## src/rtl/font_glyph_fetch.sv

```systemverilog
// font_glyph_fetch
//   Fetches one glyph row from the font ROM and serialises it as CHAR_W
//   colour pixels, MSB first. Each pixel is the foreground colour for a set
//   bitmap bit and the background colour for a clear bit.
//
// Ports
//   clk, reset      system clock, synchronous active-high reset
//   io_req_*        glyph-row request (code, row, fg, bg) with valid/ready
//   io_rom_addr     registered font ROM address {code,row}
//   io_rom_data     font ROM row bitmap, sampled ROM_LAT cycles after the
//                   address becomes stable
//   io_pix_*        pixel stream (colour, last-of-row) with valid/ready
module font_glyph_fetch #(
  parameter  int CODE_W  = 8,
  parameter  int CHAR_H  = 16,
  parameter  int CHAR_W  = 8,
  parameter  int ROM_LAT = 0,
  parameter  int COLOR_W = 12,
  localparam int ROW_W   = $clog2(CHAR_H),
  localparam int ADDR_W  = CODE_W + ROW_W
) (
  input  logic               clk,
  input  logic               reset,
  input  logic               io_req_valid,
  output logic               io_req_ready,
  input  logic [CODE_W-1:0]  io_req_code,
  input  logic [ROW_W-1:0]   io_req_row,
  input  logic [COLOR_W-1:0] io_req_fg,
  input  logic [COLOR_W-1:0] io_req_bg,
  output logic [ADDR_W-1:0]  io_rom_addr,
  input  logic [CHAR_W-1:0]  io_rom_data,
  output logic               io_pix_valid,
  input  logic               io_pix_ready,
  output logic [COLOR_W-1:0] io_pix_color,
  output logic               io_pix_last
);

  localparam int CNT_W = $clog2(CHAR_W);
  localparam logic [1:0] WAIT_LAST = 2'(ROM_LAT);
  localparam logic [CNT_W-1:0] CNT_PRE_LAST = CNT_W'(CHAR_W - 2);

  typedef enum logic [1:0] {
    S_IDLE,
    S_WAIT,
    S_SHIFT
  } state_e;

  state_e             state_q;
  logic [ADDR_W-1:0]  rom_addr_q;
  logic [COLOR_W-1:0] fg_q;
  logic [COLOR_W-1:0] bg_q;
  logic [COLOR_W-1:0] pix_color_q;
  logic [CHAR_W-1:0]  shift_q;
  logic [CNT_W-1:0]   pix_cnt_q;
  logic [1:0]         wait_cnt_q;
  logic               pix_valid_q;
  logic               pix_last_q;

  logic req_fire;
  logic pix_fire;

  // A new request may be taken while the last pixel of the current row is
  // being consumed, so rows can follow each other without an idle cycle.
  assign io_req_ready = (state_q == S_IDLE) ||
                        ((state_q == S_SHIFT) && pix_last_q && io_pix_ready);
  assign req_fire     = io_req_valid && io_req_ready;
  assign pix_fire     = pix_valid_q && io_pix_ready;

  always_ff @(posedge clk) begin
    if (reset) begin
      state_q     <= S_IDLE;
      rom_addr_q  <= '0;
      fg_q        <= '0;
      bg_q        <= '0;
      pix_color_q <= '0;
      shift_q     <= '0;
      pix_cnt_q   <= '0;
      wait_cnt_q  <= '0;
      pix_valid_q <= 1'b0;
      pix_last_q  <= 1'b0;
    end else begin
      case (state_q)
        S_IDLE: begin
          // accept handled below
        end
        S_WAIT: begin
          if (wait_cnt_q == WAIT_LAST) begin
            // The first pixel colour is taken straight from the ROM word so
            // that the pixel is valid in the very first SHIFT cycle.
            shift_q     <= io_rom_data;
            pix_color_q <= io_rom_data[CHAR_W-1] ? fg_q : bg_q;
            pix_cnt_q   <= '0;
            pix_last_q  <= 1'b0;
            pix_valid_q <= 1'b1;
            wait_cnt_q  <= '0;
            state_q     <= S_SHIFT;
          end else begin
            wait_cnt_q <= wait_cnt_q + 2'd1;
          end
        end
        S_SHIFT: begin
          if (pix_fire) begin
            if (pix_last_q) begin
              pix_valid_q <= 1'b0;
              pix_last_q  <= 1'b0;
              state_q     <= S_IDLE;   // overridden by an accept below
            end else begin
              // Next pixel comes from the bit just below the current MSB.
              shift_q     <= shift_q << 1;
              pix_cnt_q   <= pix_cnt_q + CNT_W'(1);
              pix_color_q <= shift_q[CHAR_W-2] ? fg_q : bg_q;
              pix_last_q  <= (pix_cnt_q == CNT_PRE_LAST);
            end
          end
        end
        default: state_q <= S_IDLE;
      endcase

      // Accept only happens in IDLE or on the last pixel handshake; it
      // snapshots fg/bg so later changes on the request port do not leak
      // into the glyph in flight.
      if (req_fire) begin
        rom_addr_q <= {io_req_code, io_req_row};
        fg_q       <= io_req_fg;
        bg_q       <= io_req_bg;
        wait_cnt_q <= '0;
        state_q    <= S_WAIT;
      end
    end
  end

  assign io_rom_addr  = rom_addr_q;
  assign io_pix_valid = pix_valid_q;
  assign io_pix_color = pix_color_q;
  assign io_pix_last  = pix_last_q;

endmodule

```

## config.mk

```make
export PLATFORM = asap7
export DESIGN_NAME = font_glyph_fetch
export DESIGN_NICKNAME = d
export VERILOG_FILES = /design/src/rtl/font_glyph_fetch.sv
export SDC_FILE = /design/constraint.sdc
export NUM_CORES = 1
export LEC_CHECK = 0
export BUFFER_PORTS_ARGS = -buffer_cell BUFx4_ASAP7_75t_R
export CAP_MARGIN = 20
export CORE_ASPECT_RATIO = 0.5
export CORE_MARGIN = 1.2
export CORE_UTILIZATION = 51
export CORNER = BC
export CTS_BUF_LIST = BUFx4_ASAP7_75t_R BUFx8_ASAP7_75t_R
export CTS_CLUSTER_DIAMETER = 20
export DETAILED_ROUTE_END_ITERATION = 16
export GPL_ROUTABILITY_DRIVEN = 0
export GPL_TIMING_DRIVEN = 1
export PLACE_DENSITY = 0.8
export SLEW_MARGIN = 15
export SYNTH_ARGS = -nofsm -noshare
export SYNTH_HDL_FRONTEND = slang
export SYNTH_SLANG_ARGS = --single-unit
```

## constraint.sdc

```tcl
# times in ps, capacitances in fF
create_clock -name clk -period 210 [get_ports clk]
set_clock_uncertainty 20 [all_clocks]
set_input_delay 21 -clock clk [delete_from_list [all_inputs] [get_ports clk]]
set_output_delay 21 -clock clk [all_outputs]
set_load 3 [all_outputs]
```

# Yosys cells after proc, flatten, opt, wreduce, memory -nomap -nowiden
# Cells that the tools add are included.
dict set report totals {
  input_bits 48
  wordCells 67
  regBits 64
  out_inout_bits 27
}
dict set report op_classes {
  n_mux 28
  n_reduce_logical 14
  eq_ne 11
  bitwise_logic 1
  add_sub_neg 2
}
# operator n
set op_table {}
lappend op_table {{12-bit 2-to-1 mux} 5}
lappend op_table {{12-bit one-hot mux with 2 select lines} 1}
lappend op_table {{7-bit 2-to-1 mux} 3}
lappend op_table {{4-bit AND reduction} 4}
lappend op_table {{7-bit one-hot mux with 2 select lines} 1}
lappend op_table {{2-bit inequality test, second input constant} 5}
lappend op_table {{3-bit 2-to-1 mux} 3}
lappend op_table {{3-bit inequality test, second input constant} 3}
lappend op_table {{2-bit 2-to-1 mux} 4}
lappend op_table {{1-bit 2-to-1 mux} 7}
lappend op_table {{2-bit one-hot mux with 3 select lines} 1}
lappend op_table {{3-bit one-hot mux with 2 select lines} 1}
lappend op_table {{1-bit logical AND} 4}
lappend op_table {{2-bit zero test} 2}
lappend op_table {{1-bit one-hot mux with 2 select lines} 2}
lappend op_table {{3-bit by 1-bit adder with 3-bit output, second input constant} 1}
lappend op_table {{3-bit == test, second input constant} 1}
lappend op_table {{3-bit AND reduction} 1}
lappend op_table {{2-bit by 1-bit adder with 2-bit output, second input constant} 1}
lappend op_table {{2-bit by 1-bit == test with 1-bit output, second input constant} 1}
lappend op_table {{2-bit == test, second input constant} 1}
lappend op_table {{2-bit nonzero test} 1}
lappend op_table {{2-bit OR reduction} 1}
lappend op_table {{1-bit logical OR} 1}
lappend op_table {{1-bit NOT} 1}

# Depth between registers and ports, before layout
# Gate-level depths: netlist of run 1.
dict set report depth {
  depth_word 7
  mapped_depth 8
  depth_no_buf 5
}

# Worst setup path after synthesis of run 1
# Ideal clock, no wire load.
dict set report synth_timing {
  path_type {register to register}
  from {register state_q[0]}
  to {register pix_color_q[10], in the netlist io_pix_color[10]}
  slack_ps -5.3
  path_buffers 3
  arrival_time_ps 180.2
  synth_period_minus_slack_ps 215.3
  t_required_ps 174.9
  path_stages_with_launch 9
  setup_ps 15.1
  path_cell_list {DFFHQNx1 -> INVx2 -> OR5x1 -> BUFx6f -> AND2x4 -> BUFx12f -> BUFx12f -> AOI211x1 -> OA21x2}
}
dict set report synth_between {
  elab_chain_len 3
  word_cells_on_any_way 8
  classes_between {eq/ne (5); mux (1); reduce/logical (2)}
}
# item line_no
set synth_rtl {}
lappend synth_rtl {{start, declared} 48} ;# state_e state_q;
lappend synth_rtl {{start signal, assigned} 71} ;# state_q <= S_IDLE;
lappend synth_rtl {{start signal, assigned} 96} ;# state_q <= S_SHIFT;
lappend synth_rtl {{start signal, assigned} 106} ;# state_q <= S_IDLE;
lappend synth_rtl {{2-bit == test or 2-bit by 1-bit == test with 1-bit output (tied branches)} 82} ;# case (state_q)
lappend synth_rtl {{2-bit inequality test (no source line) or 2-bit nonzero test (tied branches)} n/a}
lappend synth_rtl {{4-bit AND reduction (no source line)} n/a}
lappend synth_rtl {{end signal, assigned} 91} ;# pix_color_q <= io_rom_data[CHAR_W-1] ? fg_q : bg_q;
lappend synth_rtl {{end signal, assigned} 111} ;# pix_color_q <= shift_q[CHAR_W-2] ? fg_q : bg_q;
lappend synth_rtl {{end, declared} 52} ;# logic [COLOR_W-1:0] pix_color_q;
# Parallel ways exist; a longest one is shown, timed or not.
# A chain may end at the register's enable or synchronous reset.

# Worst setup path in the final report of run 1
dict set report layout_timing {
  from {register pix_last_q, in the netlist io_pix_last}
  to {register bg_q[3]}
}
dict set report layout_between {
  elab_chain_len 4
}
# item line_no
set layout_rtl {}
lappend layout_rtl {{start, declared} 57} ;# logic pix_last_q;
lappend layout_rtl {{start signal, assigned} 112} ;# pix_last_q <= (pix_cnt_q == CNT_PRE_LAST);
lappend layout_rtl {{1-bit logical AND (2 in a row)} 65} ;# ((state_q == S_SHIFT) && pix_last_q && io_pix_ready);
lappend layout_rtl {{1-bit logical OR} 64} ;# assign io_req_ready = (state_q == S_IDLE) ||
lappend layout_rtl {{1-bit logical AND} 66} ;# assign req_fire = io_req_valid && io_req_ready;
lappend layout_rtl {{end signal, assigned} 125} ;# bg_q <= io_req_bg;
lappend layout_rtl {{end, declared} 51} ;# logic [COLOR_W-1:0] bg_q;
# Every way passes these cells.

==> impl_metrics.tcl, run 1 <==
set metrics [dict create \
    status "complete, no violations" \
    grt_max_degree 54 \
    leakagePower_nw 36.6 \
    clock_latency_ps 45 \
    clock-sinks 64 \
    numCtsBuffers 9 \
    setup_violations 0 \
    drv_slew 0 \
    period_share 0.987 \
    yosysTopAreaCellShare 0.443 \
    syn_area_um2 42.2 \
    power.density_nw_per_um2 19100 \
    multi_input_area_um2 19.7 \
    ant_nets 0 \
    io_buffer_count 74 \
    h-tree-depth 3 \
    peakVddDrop_v 0.0100 \
    clock_path_buffers 2 \
    viasPerCell 6.52 \
    syn_inst 310 \
    p_total_mw 1.11 \
    syn_to_final_growth_pct 38.2 \
    whs_ps 3.00 \
    grt_setup_unrepaired "false" \
    grt_pass1_vias 3276 \
    final_critical_path_setup_slack_ps 2.74 \
    place_ws_ps -1.43 \
    grt.total_usage 0.0850 \
    finalCriticalPeriod_ps 207 \
    clk_pin_slew_ps 15 \
    layout_commonest_cell "BUFx4" \
    root_buffer "BUFx4" \
    dieWidth_um 15.3 \
    timing.fmax_ghz 4.82 \
    drv_cap 0 \
    die_area_um2 135 \
    synth_top_area_cell "DFFHQNx1" \
    critPathArrivalTime_ps 225 \
    final_cell_mix "BUFx4 (85), BUFx2 (84), DFFHQNx1 (64), NAND2x1 (46), OA211x2 (42)" \
    final_cells 523 \
    placed_area_um2 50.4 \
    initial_core_util 0.531 \
    utilization 0.733 \
    hold_violations 0 \
    die_h_um 8.83 \
    overflow 0 \
    core_um2 79.5 \
    ys_warn_count 1 \
    slew_headroom 0.708 \
    nets 520 \
    syn_area_per_cell_um2 0.136 \
    placementRows 23 \
    grt_pass1_wl_um 1480 \
    fin_area_um2 58.3 \
    postRouteWirelength_um 915 \
    worstSetupPathType "reg -> reg" \
    synth_cell_type_count 26 \
    n_antenna_cell 0 \
    hpwl_um 619 \
    finalSetupTns_ps 0 \
    worstPathRequired_ps 228 \
    drtPass1Iterations 2 \
    wl_per_cell_um 1.75 \
    drc 0 \
    cp-end-kind "flop" \
    setup.worst_path.start_class "flop" \
    synth_area_leaders "DFFHQNx1 (44%), OA211x2 (12%), NAND2x1 (9.8%), AOI211x1 (7.5%), AND3x1 (5.8%)" \
    fillers 370 \
    ios 75 \
    synth_seq_cells 64 \
    final_layout_size_suffix_gt1_frac 0.539 \
    vias 3408 \
    cts_tree "built" \
    drt_iter0_drc 100 \
    synth-seq-area-share 0.443 \
    dp_cells 423 \
    critPathMaxFanout 34 \
    hold_path.class "in -> reg" \
    final-seq-area_um2 18.7 \
    syn_nets 358 \
    tightestPinTransition_ps 93.4 \
]
[Yosys cell counts]
master    count
OR3x1         5
AND5x1        1
OA211x2      42
INVx2         2
AND2x2        3
BUFx12f       2
BUFx2        17
NAND2x1      47
INVx1        35
INVx4         1
AND2x4        1
OA21x2       14
AOI21x1       4
OR5x1         2
OAI21x1       2
NOR2x1        4
AO21x1        8
AOI211x1     18
BUFx6f        1
AND3x1       28
DFFHQNx1     64
BUFx3         3
OR2x2         1
AO32x1        1
AND4x1        3
OR3x2         1
[cell type report]
| class | instances | area share |
|---|---|---|
| repair buffers | 174 | 0.261 |
| well taps | 46 | 0.0230 |
| clock buffers | 13 | 0.0253 |
| clock inverters | 3 | 0.00325 |
| inverters | 38 | 0.0298 |
| multi-input cells | 185 | 0.338 |
| flip-flops and latches | 64 | 0.320 |
[routing by layer]
metal	GRT usage	vias to the layer above	routed length, µm	part of all wire
M1	-	1396	-	-
M2	0.186	1729	353	0.39
M3	0.161	219	427	0.47
M4	0.0355	62	85	0.093
M5	0.0336	2	49	0.054
M6	0	0	0	0
M7	0	-	0	0
[sequential cells by signal, indices dropped and copies added (netlist names)]
register and flops:
bg_q 12, fg_q 12, io_pix_color 12, io_rom_addr 12, shift_q 7, pix_cnt_q 3, state_q 2, wait_cnt_q 2
io_pix_last 1, io_pix_valid 1
[power breakdown]
group	switching [mW]	total, mW	internal (mW)
clock	0.161	0.333	0.172
sequential	0.0230	0.526	0.503
combinational	0.108	0.250	0.142
[path summary, 6_finish.rpt]
check | startpoint | to | slack, ps | cells past startpoint
worst max-delay path | io_pix_last | bg_q[3] | 3 | 5
worst min register to register | shift_q[2] | shift_q[2] | 20 | 1
worst max register to register | io_pix_last | bg_q[3] | 3 | 5
worst min-delay path | reset | pix_cnt_q[1] | 3 | 5
[timing repair]
action                     in CTS  in global routing
setup buffers                   0                  0
resized for setup               1                  0
setup endpoints to repair       3                  0
hold buffers                   84                  0
hold endpoints to repair       49                  0
[worst max-delay path: stages, from the launching register on]
cell      delay, ps
DFFHQNx1         53
OA21x2           24
OR3x2            33
BUFx6f           26
NAND2x1          13
OA211x2          20
[cells by family after synthesis]
family,synth area share
AOI/OAI and AO/OA,0.261
and+or+nand+nor,0.204
buffers and inverters,0.0927
DFF,0.443
Power figures use the tool's default switching activity.
==> run 2, diff against run 1 <==
--- a/config.mk
+++ b/config.mk
@@ -17,6 +17,7 @@
 export GPL_ROUTABILITY_DRIVEN = 0
 export GPL_TIMING_DRIVEN = 1
 export PLACE_DENSITY = 0.8
+export RECOVER_POWER = 100
 export SLEW_MARGIN = 15
 export SYNTH_ARGS = -nofsm -noshare
 export SYNTH_HDL_FRONTEND = slang
==> run 2 against run 1 <==
  * Worst hold slack better by 0.050 ps
  * First-iteration DRC count down 8.0%
  * Largest power group unchanged
  * Via count rose by 0.50%
  * Utilization fell by 0.073 points
  * Sequential share of layout area hardly changed
  * Combinational power is essentially flat
  * Worst setup slack improved by 0.91 ps
  * Routed wire length increased by 0.44%
  * Critical path type unchanged
  * Register-to-register slack about the same
  * Fmax up 0.44%
  * Sequential power about the same
==> impl_metrics.tcl, run 2 (synthesis results as in run 1) <==
set metrics [dict create \
    status "complete, no violations" \
    initial_core_util 0.531 \
    leakagePower_nw 36.5 \
    core_um2 79.5 \
    placementRows 23 \
    viasPerCell 6.55 \
    grt.total_usage 0.0850 \
    hold_depth 5 \
    drc 0 \
    p_clk_frac 0.301 \
    cts_tree "built" \
    slew_headroom 0.701 \
    peakVddDrop_v 0.0100 \
    reg2reg_slack_ps 4 \
    drt_iter0_drc 92 \
    final_layout_size_suffix_gt1_frac 0.539 \
    root_buffer "BUFx4" \
    numCtsBuffers 9 \
    ant_nets 0 \
    clock_latency_ps 45 \
    postRouteWirelength_um 919 \
    grt_setup_unrepaired "false" \
    worstReg2RegEnd "bg_q[3]" \
    wl_m3_um 429 \
    cp_top_family "flip-flops" \
    io_buffer_count 74 \
    timing.fmax_ghz 4.85 \
    worstSetupPathType "reg -> reg" \
    layout_commonest_cell "BUFx2" \
    hold_path.class "in -> reg" \
    drv_slew 0 \
    syn_to_final_growth_pct 38.0 \
    cp-end-kind "flop" \
    hold_violations 0 \
    drtPass1Iterations 2 \
    min_to "pix_cnt_q[1]" \
    overflow 0 \
    setup.worst_path.start_class "flop" \
    cp_cell_sequence "OA21x2 -> OR3x2 -> BUFx6f -> NAND2x1 -> OA211x2" \
    grt_pass1_vias 3276 \
    swShare 0.264 \
    grt_pass1_wl_um 1480 \
    fillers 374 \
    nets 520 \
    drv_cap 0 \
    die_area_um2 135 \
    worstPathRequired_ps 228 \
    final_cells 523 \
    min-delay-start "reset" \
    h-tree-depth 3 \
    critical-path-slowest-cell "DFFHQNx1" \
    setup_violations 0 \
    max_stage_delay_ps 53 \
    wl_per_cell_um 1.76 \
    wl_m4_um 88 \
    power.internal_mw 0.817 \
    critPathMaxFanout 34 \
    vias 3425 \
    pwr-share-seq 0.474 \
    cp_num_buf_inv 1 \
    dieWidth_um 15.3 \
    r2r_cells 5 \
    n_antenna_cell 0 \
    ios 75 \
    dp_cells 423 \
    whs_ps 3.05 \
    period_share 0.983 \
    hpwl_um 619 \
    clk_pin_slew_ps 15 \
    tightestPinTransition_ps 95.6 \
    power.density_nw_per_um2 19100 \
    r2r-start "io_pix_last" \
    wl_m2_um 352 \
    combPwrFrac 0.225 \
    grt_max_degree 54 \
    switching_power_mw 0.293 \
    clock-sinks 64 \
    clock_path_buffers 2 \
    final_cell_mix "BUFx2 (88), BUFx4 (85), DFFHQNx1 (64), NAND2x1 (46), OA211x2 (42)" \
    finalCriticalPeriod_ps 206 \
    critPathArrivalTime_ps 224 \
    die_h_um 8.83 \
]
[run 2: cell count changes in the layout (fill, tap and decap cells not counted)]
cell | previous run | this run
BUFx2 | 84 | 88
BUFx3 | 14 | 10
[run 2: area by class of cell]
class | instances | area [µm²] | share of cell area
multi-input cells | 185 | 19.7 | 0.338
flip-flops and latches | 64 | 18.7 | 0.321
inverters | 38 | 1.74 | 0.0298
repair buffers | 174 | 15.1 | 0.260
clock inverters | 3 | 0.190 | 0.00326
well taps | 46 | 1.34 | 0.0230
clock buffers | 13 | 1.47 | 0.0253
[run 2: repair_timing]
action / in CTS / in global routing
setup buffers: 0 / 0
hold buffers: 84 / 0
endpoints found under the hold margin: 49 / 0
resized for setup: 1 / 0
setup endpoints to repair: 3 / 0
[run 2: how the worst max path moves through the flow]
stage                  endpoint  cells past startpoint        start  slack [ps]
2_1_floorplan  io_pix_color[10]                      8   state_q[0]          -5
3_3_place_gp    io_pix_color[4]                      5   state_q[1]           4
5_1_grt              shift_q[3]                      5  io_pix_last           1
3_5_place_dp    io_pix_color[3]                      5   state_q[1]          -1
4_1_cts              shift_q[3]                      5  io_pix_last           6
6_report                bg_q[3]                      5  io_pix_last           4
[run 2: power by group through the flow]
stage               Clock [mW]  Combinational (mW)  Sequential [mW]
floorplan                    0               0.149            0.539
global placement             0               0.211            0.541
detailed placement           0               0.214            0.541
CTS                      0.336               0.249            0.526
global route             0.351               0.260            0.528
finish                   0.335               0.249            0.526
[run 2: layer usage]
metal  track usage  up-vias
M3           0.161      222
M7               0        -
M4          0.0355       62
M6               0        0
M2           0.186     1743
M1               -     1396
M5          0.0336        2
[run 2: worst reg2reg max path, stage delays in order (launching register included)]
cell and delay, ps:
DFFHQNx1 53, OA21x2 25, OR3x2 33, BUFx6f 27, NAND2x1 20, OA211x2 20
[run 2: through the flow]
step	util	power, mW	cell area [µm²]	TNS [ps]	setup slack [ps]
finish	0.732	1.11	58.2	0	3.65
global route	0.732	1.14	58.2	0	1.11
CTS	0.733	1.11	58.3	0	5.65
detailed placement	0.634	0.755	50.4	-3.94	-1.43
global placement	0.634	0.752	50.4	0	4.12
floorplan	-	0.688	42.2	-21.0	-5.25
